==> src/rtl/falling_piece_pkg.sv <==
// Shared types and default constants for the falling-piece controller.
package falling_piece_pkg;

  typedef enum logic [2:0] {
    ST_IDLE,
    ST_SPAWN,
    ST_FALL,
    ST_LOCK,
    ST_OVER
  } state_e;

  localparam int unsigned DEF_COLS     = 10;
  localparam int unsigned DEF_ROWS     = 20;
  localparam int unsigned DEF_COORD_W  = 5;
  localparam int unsigned DEF_SPAWN_X  = 4;
  localparam int unsigned DEF_TICK_DIV = 50_000_000;
  localparam int unsigned DEF_FAST_DIV = 5_000_000;

  function automatic int unsigned max_u(input int unsigned a, input int unsigned b);
    return (a > b) ? a : b;
  endfunction

endpackage

==> src/rtl/falling_piece_if.sv <==
// Controller-side bundle: run/move inputs, board probe, piece position and lock strobe.
interface falling_piece_if
  import falling_piece_pkg::*;
#(
  parameter int unsigned COORD_W = DEF_COORD_W
) ();

  logic               en;
  logic               move_left;
  logic               move_right;
  logic               soft_drop;
  logic [COORD_W-1:0] probe_x;
  logic [COORD_W-1:0] probe_y;
  logic               probe_hit;
  logic [COORD_W-1:0] current_x;
  logic [COORD_W-1:0] current_y;
  logic               tick;
  logic               lock_valid;
  logic [COORD_W-1:0] lock_x;
  logic [COORD_W-1:0] lock_y;
  logic               game_over;

  modport master (
    input  en, move_left, move_right, soft_drop, probe_hit,
    output probe_x, probe_y, current_x, current_y, tick,
           lock_valid, lock_x, lock_y, game_over
  );

  modport slave (
    output en, move_left, move_right, soft_drop, probe_hit,
    input  probe_x, probe_y, current_x, current_y, tick,
           lock_valid, lock_x, lock_y, game_over
  );

endinterface

==> src/rtl/gravity_tick_gen.sv <==
// Gravity divider: counts 0..DIV-1 while running and pulses a registered tick on wrap.
module gravity_tick_gen
  import falling_piece_pkg::*;
#(
  parameter int unsigned TICK_DIV = DEF_TICK_DIV,
  parameter int unsigned FAST_DIV = DEF_FAST_DIV
) (
  input  logic clk,
  input  logic rst,
  input  logic run,
  input  logic clear,
  input  logic fast,
  output logic tick
);

  localparam int unsigned MAX_DIV = max_u(TICK_DIV, FAST_DIV);
  localparam int unsigned CNT_W   = (MAX_DIV > 1) ? $clog2(MAX_DIV) : 1;

  logic [CNT_W-1:0] cnt;
  logic [CNT_W-1:0] div_m1;

  assign div_m1 = fast ? CNT_W'(FAST_DIV - 1) : CNT_W'(TICK_DIV - 1);

  // A tick interrupted by a pause is re-armed by parking the count at the top.
  always_ff @(posedge clk or negedge rst) begin
    if (!rst) begin
      cnt  <= '0;
      tick <= 1'b0;
    end else if (clear) begin
      cnt  <= '0;
      tick <= 1'b0;
    end else if (!run) begin
      tick <= 1'b0;
      if (tick) cnt <= div_m1;
    end else if (cnt >= div_m1) begin
      cnt  <= '0;
      tick <= 1'b1;
    end else begin
      cnt  <= cnt + CNT_W'(1);
      tick <= 1'b0;
    end
  end

endmodule

==> src/rtl/falling_piece_ctrl.sv <==
// Single-cell falling-piece controller: spawn, gravity, lateral moves, lock and game over.
// Build option SOFT_DROP_EN: when defined, soft_drop selects the fast gravity divider.
module falling_piece_ctrl
  import falling_piece_pkg::*;
#(
  parameter int unsigned COLS     = DEF_COLS,
  parameter int unsigned ROWS     = DEF_ROWS,
  parameter int unsigned COORD_W  = DEF_COORD_W,
  parameter int unsigned SPAWN_X  = DEF_SPAWN_X,
  parameter int unsigned TICK_DIV = DEF_TICK_DIV,
  parameter int unsigned FAST_DIV = DEF_FAST_DIV
) (
  input  logic              clk,
  input  logic              rst,
  falling_piece_if.master   bus
);

  localparam logic [COORD_W-1:0] X_MAX   = COORD_W'(COLS - 1);
  localparam logic [COORD_W-1:0] Y_MAX   = COORD_W'(ROWS - 1);
  localparam logic [COORD_W-1:0] X_SPAWN = COORD_W'(SPAWN_X);

  state_e             state;
  logic [COORD_W-1:0] cur_x;
  logic [COORD_W-1:0] cur_y;
  logic [COORD_W-1:0] lock_x;
  logic [COORD_W-1:0] lock_y;
  logic               lock_valid;
  logic               game_over;
  logic               tick;
  logic               fast;
  logic               active;
  logic               step;
  logic               go_left;
  logic               go_right;
  logic [COORD_W-1:0] probe_x;
  logic [COORD_W-1:0] probe_y;

`ifdef SOFT_DROP_EN
  assign fast = bus.soft_drop;
`else
  logic unused_soft_drop;
  assign unused_soft_drop = bus.soft_drop;
  assign fast             = 1'b0;
`endif

  gravity_tick_gen #(
    .TICK_DIV (TICK_DIV),
    .FAST_DIV (FAST_DIV)
  ) u_tick (
    .clk   (clk),
    .rst   (rst),
    .run   (active),
    .clear (state != ST_FALL),
    .fast  (fast),
    .tick  (tick)
  );

  // One probe per cycle: spawn cell, then gravity, then a single-direction move.
  always_comb begin
    active   = bus.en && (state == ST_FALL);
    step     = active && tick;
    go_left  = active && !tick && bus.move_left && !bus.move_right && (cur_x != '0);
    go_right = active && !tick && bus.move_right && !bus.move_left && (cur_x != X_MAX);
    probe_x  = cur_x;
    probe_y  = cur_y;
    if (state == ST_SPAWN) begin
      probe_x = X_SPAWN;
      probe_y = '0;
    end else if (step) begin
      if (cur_y != Y_MAX) probe_y = cur_y + COORD_W'(1);
    end else if (go_left) begin
      probe_x = cur_x - COORD_W'(1);
    end else if (go_right) begin
      probe_x = cur_x + COORD_W'(1);
    end
  end

  always_ff @(posedge clk or negedge rst) begin
    if (!rst) begin
      state      <= ST_IDLE;
      cur_x      <= X_SPAWN;
      cur_y      <= '0;
      lock_valid <= 1'b0;
      lock_x     <= '0;
      lock_y     <= '0;
      game_over  <= 1'b0;
    end else begin
      lock_valid <= 1'b0;
      if (bus.en) begin
        case (state)
          ST_IDLE:  state <= ST_SPAWN;
          ST_SPAWN: begin
            if (bus.probe_hit) begin
              state     <= ST_OVER;
              game_over <= 1'b1;
            end else begin
              cur_x <= X_SPAWN;
              cur_y <= '0;
              state <= ST_FALL;
            end
          end
          ST_FALL: begin
            if (step) begin
              if ((cur_y == Y_MAX) || bus.probe_hit) begin
                state      <= ST_LOCK;
                lock_valid <= 1'b1;
                lock_x     <= cur_x;
                lock_y     <= cur_y;
              end else begin
                cur_y <= cur_y + COORD_W'(1);
              end
            end else if (go_left && !bus.probe_hit) begin
              cur_x <= cur_x - COORD_W'(1);
            end else if (go_right && !bus.probe_hit) begin
              cur_x <= cur_x + COORD_W'(1);
            end
          end
          ST_LOCK: state <= ST_SPAWN;
          ST_OVER: state <= ST_OVER;
          default: state <= ST_IDLE;
        endcase
      end
    end
  end

  assign bus.probe_x    = probe_x;
  assign bus.probe_y    = probe_y;
  assign bus.current_x  = cur_x;
  assign bus.current_y  = cur_y;
  assign bus.tick       = tick;
  assign bus.lock_valid = lock_valid;
  assign bus.lock_x     = lock_x;
  assign bus.lock_y     = lock_y;
  assign bus.game_over  = game_over;

endmodule
==> src/flat_wrapper.sv <==
// flat-port wrapper written by rule: the top's interface ports become plain ports
module falling_piece_ctrl_flat import falling_piece_pkg::*;
#(
  parameter int unsigned COLS     = DEF_COLS,
  parameter int unsigned ROWS     = DEF_ROWS,
  parameter int unsigned COORD_W  = DEF_COORD_W,
  parameter int unsigned SPAWN_X  = DEF_SPAWN_X,
  parameter int unsigned TICK_DIV = DEF_TICK_DIV,
  parameter int unsigned FAST_DIV = DEF_FAST_DIV
)
  (clk, rst, bus_en, bus_move_left, bus_move_right, bus_soft_drop, bus_probe_hit, bus_probe_x, bus_probe_y, bus_current_x, bus_current_y, bus_tick, bus_lock_valid, bus_lock_x, bus_lock_y, bus_game_over);
  falling_piece_if #(.COORD_W(COORD_W)) bus_i ();
  input  logic clk;
  input  logic rst;
  input wire logic [$bits(bus_i.en)-1:0] bus_en;
  input wire logic [$bits(bus_i.move_left)-1:0] bus_move_left;
  input wire logic [$bits(bus_i.move_right)-1:0] bus_move_right;
  input wire logic [$bits(bus_i.soft_drop)-1:0] bus_soft_drop;
  input wire logic [$bits(bus_i.probe_hit)-1:0] bus_probe_hit;
  output wire logic [$bits(bus_i.probe_x)-1:0] bus_probe_x;
  output wire logic [$bits(bus_i.probe_y)-1:0] bus_probe_y;
  output wire logic [$bits(bus_i.current_x)-1:0] bus_current_x;
  output wire logic [$bits(bus_i.current_y)-1:0] bus_current_y;
  output wire logic [$bits(bus_i.tick)-1:0] bus_tick;
  output wire logic [$bits(bus_i.lock_valid)-1:0] bus_lock_valid;
  output wire logic [$bits(bus_i.lock_x)-1:0] bus_lock_x;
  output wire logic [$bits(bus_i.lock_y)-1:0] bus_lock_y;
  output wire logic [$bits(bus_i.game_over)-1:0] bus_game_over;
  assign bus_i.en = bus_en;
  assign bus_i.move_left = bus_move_left;
  assign bus_i.move_right = bus_move_right;
  assign bus_i.soft_drop = bus_soft_drop;
  assign bus_i.probe_hit = bus_probe_hit;
  assign bus_probe_x = bus_i.probe_x;
  assign bus_probe_y = bus_i.probe_y;
  assign bus_current_x = bus_i.current_x;
  assign bus_current_y = bus_i.current_y;
  assign bus_tick = bus_i.tick;
  assign bus_lock_valid = bus_i.lock_valid;
  assign bus_lock_x = bus_i.lock_x;
  assign bus_lock_y = bus_i.lock_y;
  assign bus_game_over = bus_i.game_over;
  falling_piece_ctrl #(.COLS(COLS), .ROWS(ROWS), .COORD_W(COORD_W), .SPAWN_X(SPAWN_X), .TICK_DIV(TICK_DIV), .FAST_DIV(FAST_DIV)) u_core (.clk(clk), .rst(rst), .bus(bus_i));
endmodule
==> config.mk <==
export PLATFORM = ihp-sg13g2
export DESIGN_NAME = falling_piece_ctrl_flat
export DESIGN_NICKNAME = d
export VERILOG_FILES = /design/src/rtl/falling_piece_pkg.sv /design/src/rtl/falling_piece_if.sv /design/src/rtl/gravity_tick_gen.sv /design/src/rtl/falling_piece_ctrl.sv /design/src/flat_wrapper.sv
export SDC_FILE = /design/constraint.sdc
export NUM_CORES = 1
export LEC_CHECK = 0
export ABC_AREA = 1
export ABC_CLOCK_PERIOD_IN_PS = 3100
export BUFFER_PORTS_ARGS = -buffer_cell sg13g2_buf_2
export CAP_MARGIN = 20
export CORE_MARGIN = 17
export CORE_UTILIZATION = 65
export CTS_BUF_LIST = sg13g2_buf_8
export CTS_CLUSTER_SIZE = 7
export DETAILED_ROUTE_END_ITERATION = 8
export PLACE_DENSITY_LB_ADDON = 0.2
export REMOVE_ABC_BUFFERS = 1
export SYNTH_ARGS = -nofsm -noshare
export SYNTH_HDL_FRONTEND = slang
export SYNTH_HIERARCHICAL = 1
export SYNTH_SLANG_ARGS = --single-unit
==> constraint.sdc <==
create_clock -name clk -period 3.1 [get_ports clk]
set_input_delay 0.62 -clock clk [delete_from_list [all_inputs] [get_ports clk]]
set_output_delay 0.62 -clock clk [all_outputs]
set_load 0.05 [all_outputs]
==> out/results.tsv, run 1 <==
stage	metric	value	unit
status	status	completed	
cells_and_area	seq_area	2550	um^2
worst_setup_path	timing.rr.end	u_core/u_tick/cnt[25]$_DFFE_PN0P_	
grt	grt_pass1_vias	3032	
cells_and_area	final_util	76.3	%
cts	htreeDepth	3	
power	p_int	0.00154	W
drt	drt_iter0_drc	191	
worst_setup_path	reg2regPathDepth	12	
cells_and_area	antenna_cells	0	
sta	worst_pin_slew	293	ps
sta	rsz0062_at_grt	no	
sta	drv_slew	0	
grt	overflow	0	
placement	post-place-ws	842	ps
placement	portBuffers	38	
floorplan	pin_count	40	
worst_setup_path	start_kind	input pin	
cells_and_area	fillers	380	
cells_and_area	multiInputGateArea	2930	um^2
power	power.leakage	162	nW
cts	cts_buffers	9	
cts	cts.sinks	52	
sta	worst_slack	818	ps
hold_path	hold_path_end	u_core/bus.lock_x[0]$_DFFE_PN0P_	
flow_run	maxCapViolCount	0	
grt	antenna_found_initial	0	
yosys	synth-seq-area-share	43.5	%
drt	wirelength	10.6	mm
power	power_frac_comb	26.0	%
yosys	syn_inst	431	
floorplan	initial_core_util	68.3	%
cells_and_area	nNetsFinal	507	
power	clkPwrFrac	17.4	%
drt	drtPass1Iterations	4	
hold_path	hold_start	u_core/bus.lock_x[0]$_DFFE_PN0P_	
sta	setup_tns	0	ps
worst_setup_path	crit_type	in -> out	
cts	cts_root_buf	buf_8	
drt	ant_nets	0	
sta	drv_fanout	0	
grt	grt_use_total	9.27	%
yosys	ys_types	30	
power	finalPower	0.00219	W
floorplan	die_h	129	um
cts	cts.repair.resized	0	
floorplan	tapCellCount	0	
drt	vias	3068	
floorplan	die_w	129	um
sta	skew	1.97	ps
cells_and_area	drive_above_1_share	13.1	%
worst_setup_path	r2r_setup_slack	910	ps
worst_setup_path	endpoint_kind	output port	
worst_setup_path	reg2reg_from	u_core/u_tick/cnt[0]$_DFFE_PN0P_	
worst_setup_path	crit_fanout	5	
worst_setup_path	required	2480	ps
cts	clk_pin_slew	30	ps
power	sw_frac_of_total	29.6	%
cts	cts_max_path_buffers	2	
power	power_frac_seq	56.6	%
sta	fin_crit_sh	73.6	%
drt	route.metal3.wl	4.62	mm
hold_path	hp-class	reg -> reg	
cts	cts_setup_buffers	0	
yosys	yosysWarningCount	5	
drt	wl_metal2	5.48	mm
placement	dpl.hpwl	8.10	mm
drt	vias_per_cell	6.11	
cells_and_area	syn_to_final_growth	11.7	%
yosys	synth-seq-cells	52	
floorplan	rows	24	
placement	gp_congestion	0.458	
sta	clock.fmax	438	MHz
yosys	ys.flop_type	dfrbpq_1	
sta	fin_hold_ws	304	ps
worst_setup_path	critPathArrivalTime	1660	ps
drt	route.metal4.wl	487	um
sta	min_period	2280	ps
sta	setup_violations	0	
power	ir_drop	0.00511	V
cts	insertion_delay	170	ps
drt	drcViolationCount	0	
grt	grt_max_degree	10	
cts	ctsHoldBuffers	0	
floorplan	dieArea	16600	um^2
grt	grt_pass1_wl	17.7	mm
sta	relSlewSlack	88.3	%
hold_path	hold_depth	2	
yosys	syn_area	5860	um^2
floorplan	core_area	8580	um^2
power	p_per_area	335	nW/um^2
cts	cts_tree	built	
sta	hold_viol_final	0	
power	p_sw	0.000648	W
drt	wire_per_inst	21.1	um
yosys	syn-mean-instance-area	13.6	um^2
[how the worst max path moves through the flow]
| stage | from | end | cells after the start |
|---|---|---|---|
| 6_report | bus_en | bus_probe_x[2] | 8 |
| 5_1_grt | bus_en | bus_probe_x[4] | 9 |
| 4_1_cts | bus_en | bus_probe_x[2] | 8 |
| 3_5_place_dp | bus_en | bus_probe_x[2] | 8 |
| 3_3_place_gp | bus_en | bus_probe_x[2] | 8 |
| 2_1_floorplan | bus_en | bus_probe_x[2] | 6 |
[state kept, by name, indices dropped and copies added (netlist names)]
register               cells
u_core/bus.current_x       5
u_core/bus.current_y       5
u_core/bus.game_over       1
u_core/bus.lock_valid      1
u_core/bus.lock_x          5
u_core/bus.lock_y          5
u_core/state               3
u_core/u_tick/cnt         26
u_core/u_tick/tick         1
[kinds of logic (layout without fill, tap and decap cells)]
family | after synthesis | in the layout | synth area share, %
mux | 2 | 2 | 0.619
flops | 52 | 52 | 43.5
xor+xnor | 26 | 26 | 6.44
buf+inv | 55 | 120 | 6.32
simple gates | 208 | 208 | 29.3
compound gates | 87 | 87 | 13.7
other cells | 1 | 7 | 0.124
[power groups by stage]
stage                     clock network [W]  registers [W]  logic, W
after global placement                    0        0.00124  0.000540
after CTS                          0.000388        0.00124  0.000565
final                              0.000382        0.00124  0.000569
after detailed placement                  0        0.00125  0.000560
after global routing               0.000415        0.00126  0.000635
after floorplan                           0        0.00125  0.000380
[through the flow]
stage	cell area (um^2)	std cells
global route	6540	502
detailed placement	6310	489
global placement	6310	489
finish	6540	502
floorplan	5780	426
CTS	6540	502
[routing by layer]
metal,global-route usage [%],up-vias,part of all wire [%]
Metal1,-,1582,-
Metal2,23.8,1378,52
Metal3,14.4,108,44
Metal4,0,0,4.6
Metal5,0,-,0
[final cells by class]
cell class | count | area share (%)
tie cells | 7 | 0.776
repair buffers | 63 | 8.04
clock buffers | 9 | 3.24
clock inverters | 4 | 0.333
flip-flops and latches | 52 | 38.9
multi-input cells | 323 | 44.8
inverters | 44 | 3.83
[cell usage after synthesis (all sizes together), types with 2 or more instances]
master  count  area share, %
a21o        2           0.43
xnor2      19            4.7
dfrbpq     52             43
nand4       2           0.37
nand3      40            6.2
xor2        7            1.7
nor2b       9            1.6
a21oi      60            9.3
nor4        2           0.37
buf        11            2.0
nor3       12            2.4
nand2      71            9.0
inv        44            4.3
nor2       67            8.5
mux2        2           0.62
o21ai      23            3.6
nand2b      3           0.46
[layout by cell type (no fill, tap or decap)]
cell and instances:
a21o_1 2, nand2_1 67, inv_1 44, nor2_2 3
xor2_1 7, nand3_1 40, nor3_2 4, a21oi_1 60
dfrbpq_1 52, nand2_2 4, nor3_1 8, nand4_1 2
and3_1 1, xnor2_1 19, nor4_1 2, buf_1 25
nor2_1 64, o21ai_1 23, nand2b_1 3, tielo 7
nor2b_2 4, a22oi_1 1, nor2b_1 5, mux2_1 2
buf_8 9, a221oi_1 1, and2_1 1, buf_2 38
inv_2 3, inv_4 1
[worst max-delay path, cell delays in order]
cell and delay, ps:
buf_2 80, nand3_1 160, nor2b_2 130, nand3_1 190
inv_1 130, a22oi_1 80, o21ai_1 110, buf_2 170
No activity file was read; power rests on OpenSTA's default activity.
==> run 2, diff against run 1 <==
Settings changed: ABC_CLOCK_PERIOD_IN_PS 3100 to 1900, CORE_UTILIZATION 65 to 54.
Clock period 3.1 ns to 1.9 ns, I/O delays scaled along.
==> run 2 against run 1 <==
Sequential cell count unchanged. Clock power increased by 64%. Sequential power increased by 64%. Power increased by 64%. Clock-buffer cell count unchanged. Core utilization decreased by 13 points. Register-to-register slack got worse by 780 ps. Critical path type is now reg -> out. Critical endpoint is now bus_probe_x[4]. Largest cell class unchanged.
==> out/results.tsv, run 2 (same netlist as run 1, synthesis figures left out) <==
stage	metric	value	unit	change
cells_and_area	fillers	559		+47%
floorplan	core_area	10600	um^2	+23%
sta	skew	3.14	ps	+1.17 ps
power	p_per_area	536	nW/um^2	+60%
cells_and_area	largest_reg_flops	26		unchanged
sta	drv_slew	0		unchanged
worst_setup_path	r2r_setup_slack	130	ps	-780 ps
cts	ctsHoldBuffers	0		unchanged
placement	portBuffers	38		unchanged
worst_setup_path	crit_fanout	8		+3
drt	drcViolationCount	0		unchanged
power	finalPower	0.00360	W	+64%
floorplan	initial_core_util	55.4	%	-13 points
sta	drv_fanout	0		unchanged
floorplan	rows	27		+13%
cts	cts_tree	built		
grt	grt_pass1_vias	2929		-3.4%
drt	wire_per_inst	20.2	um	-4.2%
grt	antenna_found_initial	0		unchanged
floorplan	pin_count	40		unchanged
grt	grt_pass1_wl	17.0	mm	-3.9%
hold_path	hp-class	reg -> reg		
worst_setup_path	crit_type	reg -> out		
flow_run	maxCapViolCount	0		unchanged
placement	gp_congestion	0.455		-0.68%
floorplan	dieArea	19100	um^2	+15%
sta	fin_crit_sh	93.0	%	
cells_and_area	antenna_cells	0		unchanged
grt	grt_use_total	7.58	%	-1.7 points
drt	wirelength	10.5	mm	-0.53%
worst_setup_path	endpoint_kind	output port		
cells_and_area	nNetsFinal	526		+3.7%
drt	drt_iter0_drc	173		-9.4%
floorplan	die_w	138	um	+7.2%
sta	setup_tns	0	ps	unchanged
grt	grt_max_degree	10		unchanged
sta	hold_viol_final	0		unchanged
placement	place_area	6380	um^2	+1.1%
power	power.leakage	275	nW	+69%
worst_setup_path	required	1520	ps	-960 ps
cells_and_area	most-common-layout-cells	67 x nand2_1, 64 x nor2_1, 59 x a21oi_1		
sta	setup_violations	0		unchanged
cts	clk_pin_slew	30	ps	about the same
status	status	completed		
floorplan	tapCellCount	0		unchanged
grt	overflow	0		unchanged
worst_setup_path	start_kind	flip-flop		
cts	htreeDepth	3		unchanged
drt	drtPass1Iterations	4		unchanged
cts	insertion_delay	170	ps	about the same
drt	vias_per_cell	5.82		-4.7%
placement	dpl.hpwl	7.98	mm	-1.6%
cts	cts_root_buf	buf_8		
sta	clock.fmax	566	MHz	
cells_and_area	layout.cells.non_filler	521		+3.8%
cts	cts_max_path_buffers	2		unchanged
cells_and_area	post-route-cell-area	6720	um^2	+2.7%
placement	dp.cells	497		+1.6%
power	ir_drop	0.00656	V	+28%
sta	relSlewSlack	88.6	%	+0.35 points
cts	cts.sinks	52		unchanged
drt	vias	3033		-1.1%
cells_and_area	syn_to_final_growth	14.7	%	
sta	worst_pin_slew	285	ps	-8.70 ps
drt	ant_nets	0		unchanged
sta	rsz0062_at_grt	yes		
cells_and_area	drive_above_1_share	15.0	%	+1.8 points
floorplan	die_h	138	um	+7.2%
worst_setup_path	critPathArrivalTime	1390	ps	-270 ps
cts	cts_buffers	9		unchanged
cells_and_area	final_common_cell	nand2_1		
sta	min_period	1770	ps	
cells_and_area	regMostFlops	u_core/u_tick/cnt		
[run 2: routing by layer]
metal   wire length (um)  track usage, %  up-vias
Metal5                45               0        -
Metal4               295               0        3
Metal2              5450            19.0     1350
Metal1                 -               -     1625
Metal3              4750            12.2       55
[run 2: report_power, final]
group / internal [W] / switching (W)
Clock: 0.000355 / 0.000271
Combinational: 0.000335 / 0.000612
Sequential: 0.00185 / 0.000176
[run 2: worst paths after layout]
| kind | end | depth (start not counted) | start |
|---|---|---|---|
| max | bus_probe_x[4] | 9 | u_core/state[1]$_DFFE_PN0P_ |
| min | u_core/bus.game_over$_DFFE_PN0P_ | 1 | u_core/bus.game_over$_DFFE_PN0P_ |
| max reg2reg | u_core/u_tick/cnt[19]$_DFFE_PN0P_ | 12 | u_core/u_tick/cnt[2]$_DFFE_PN0P_ |
| min reg2reg | u_core/bus.game_over$_DFFE_PN0P_ | 1 | u_core/bus.game_over$_DFFE_PN0P_ |
| max in group asynchronous | u_core/bus.lock_y[2]$_DFFE_PN0P_ | 3 | rst |
| min in group asynchronous | u_core/u_tick/cnt[21]$_DFFE_PN0P_ | 1 | rst |
[run 2: timing repair]
| item | CTS | global route |
|---|---|---|
| endpoints found under the hold margin | 0 | 0 |
| resized for setup | 0 | 8 |
| setup buffers | 0 | 11 |
| setup endpoints to repair | 0 | 13 |
[run 2: cell type report]
cell class / count / area (um^2) / area share [%]
Multi-Input combinational cell: 323 / 2960 / 44.0
Sequential cell: 52 / 2550 / 38.0
Timing Repair Buffer: 82 / 679 / 10.1
Inverter: 44 / 250 / 3.72
Clock buffer: 9 / 212 / 3.16
Tie cell: 7 / 50.8 / 0.756
Clock inverter: 4 / 21.8 / 0.324
[run 2: through the flow]
stage / hold slack [ps] / setup WS [ps] / utilization, %
final: 285 / 133 / 63.5
after global routing: 301 / -28.3 / 63.5
after CTS: 288 / 104 / 62.5
after detailed placement: 275 / 120 / 60.3
after global placement: 272 / 160 / 60.3
after floorplan: 281 / 178 / -
[run 2: critical path, stage by stage, from the launching register on]
cell	delay (ps)
dfrbpq_1	210
inv_4	40
nor3_2	90
buf_1	190
nand4_1	150
nor2b_2	150
nand3_1	130
nand2_1	60
a21oi_1	40
buf_2	150
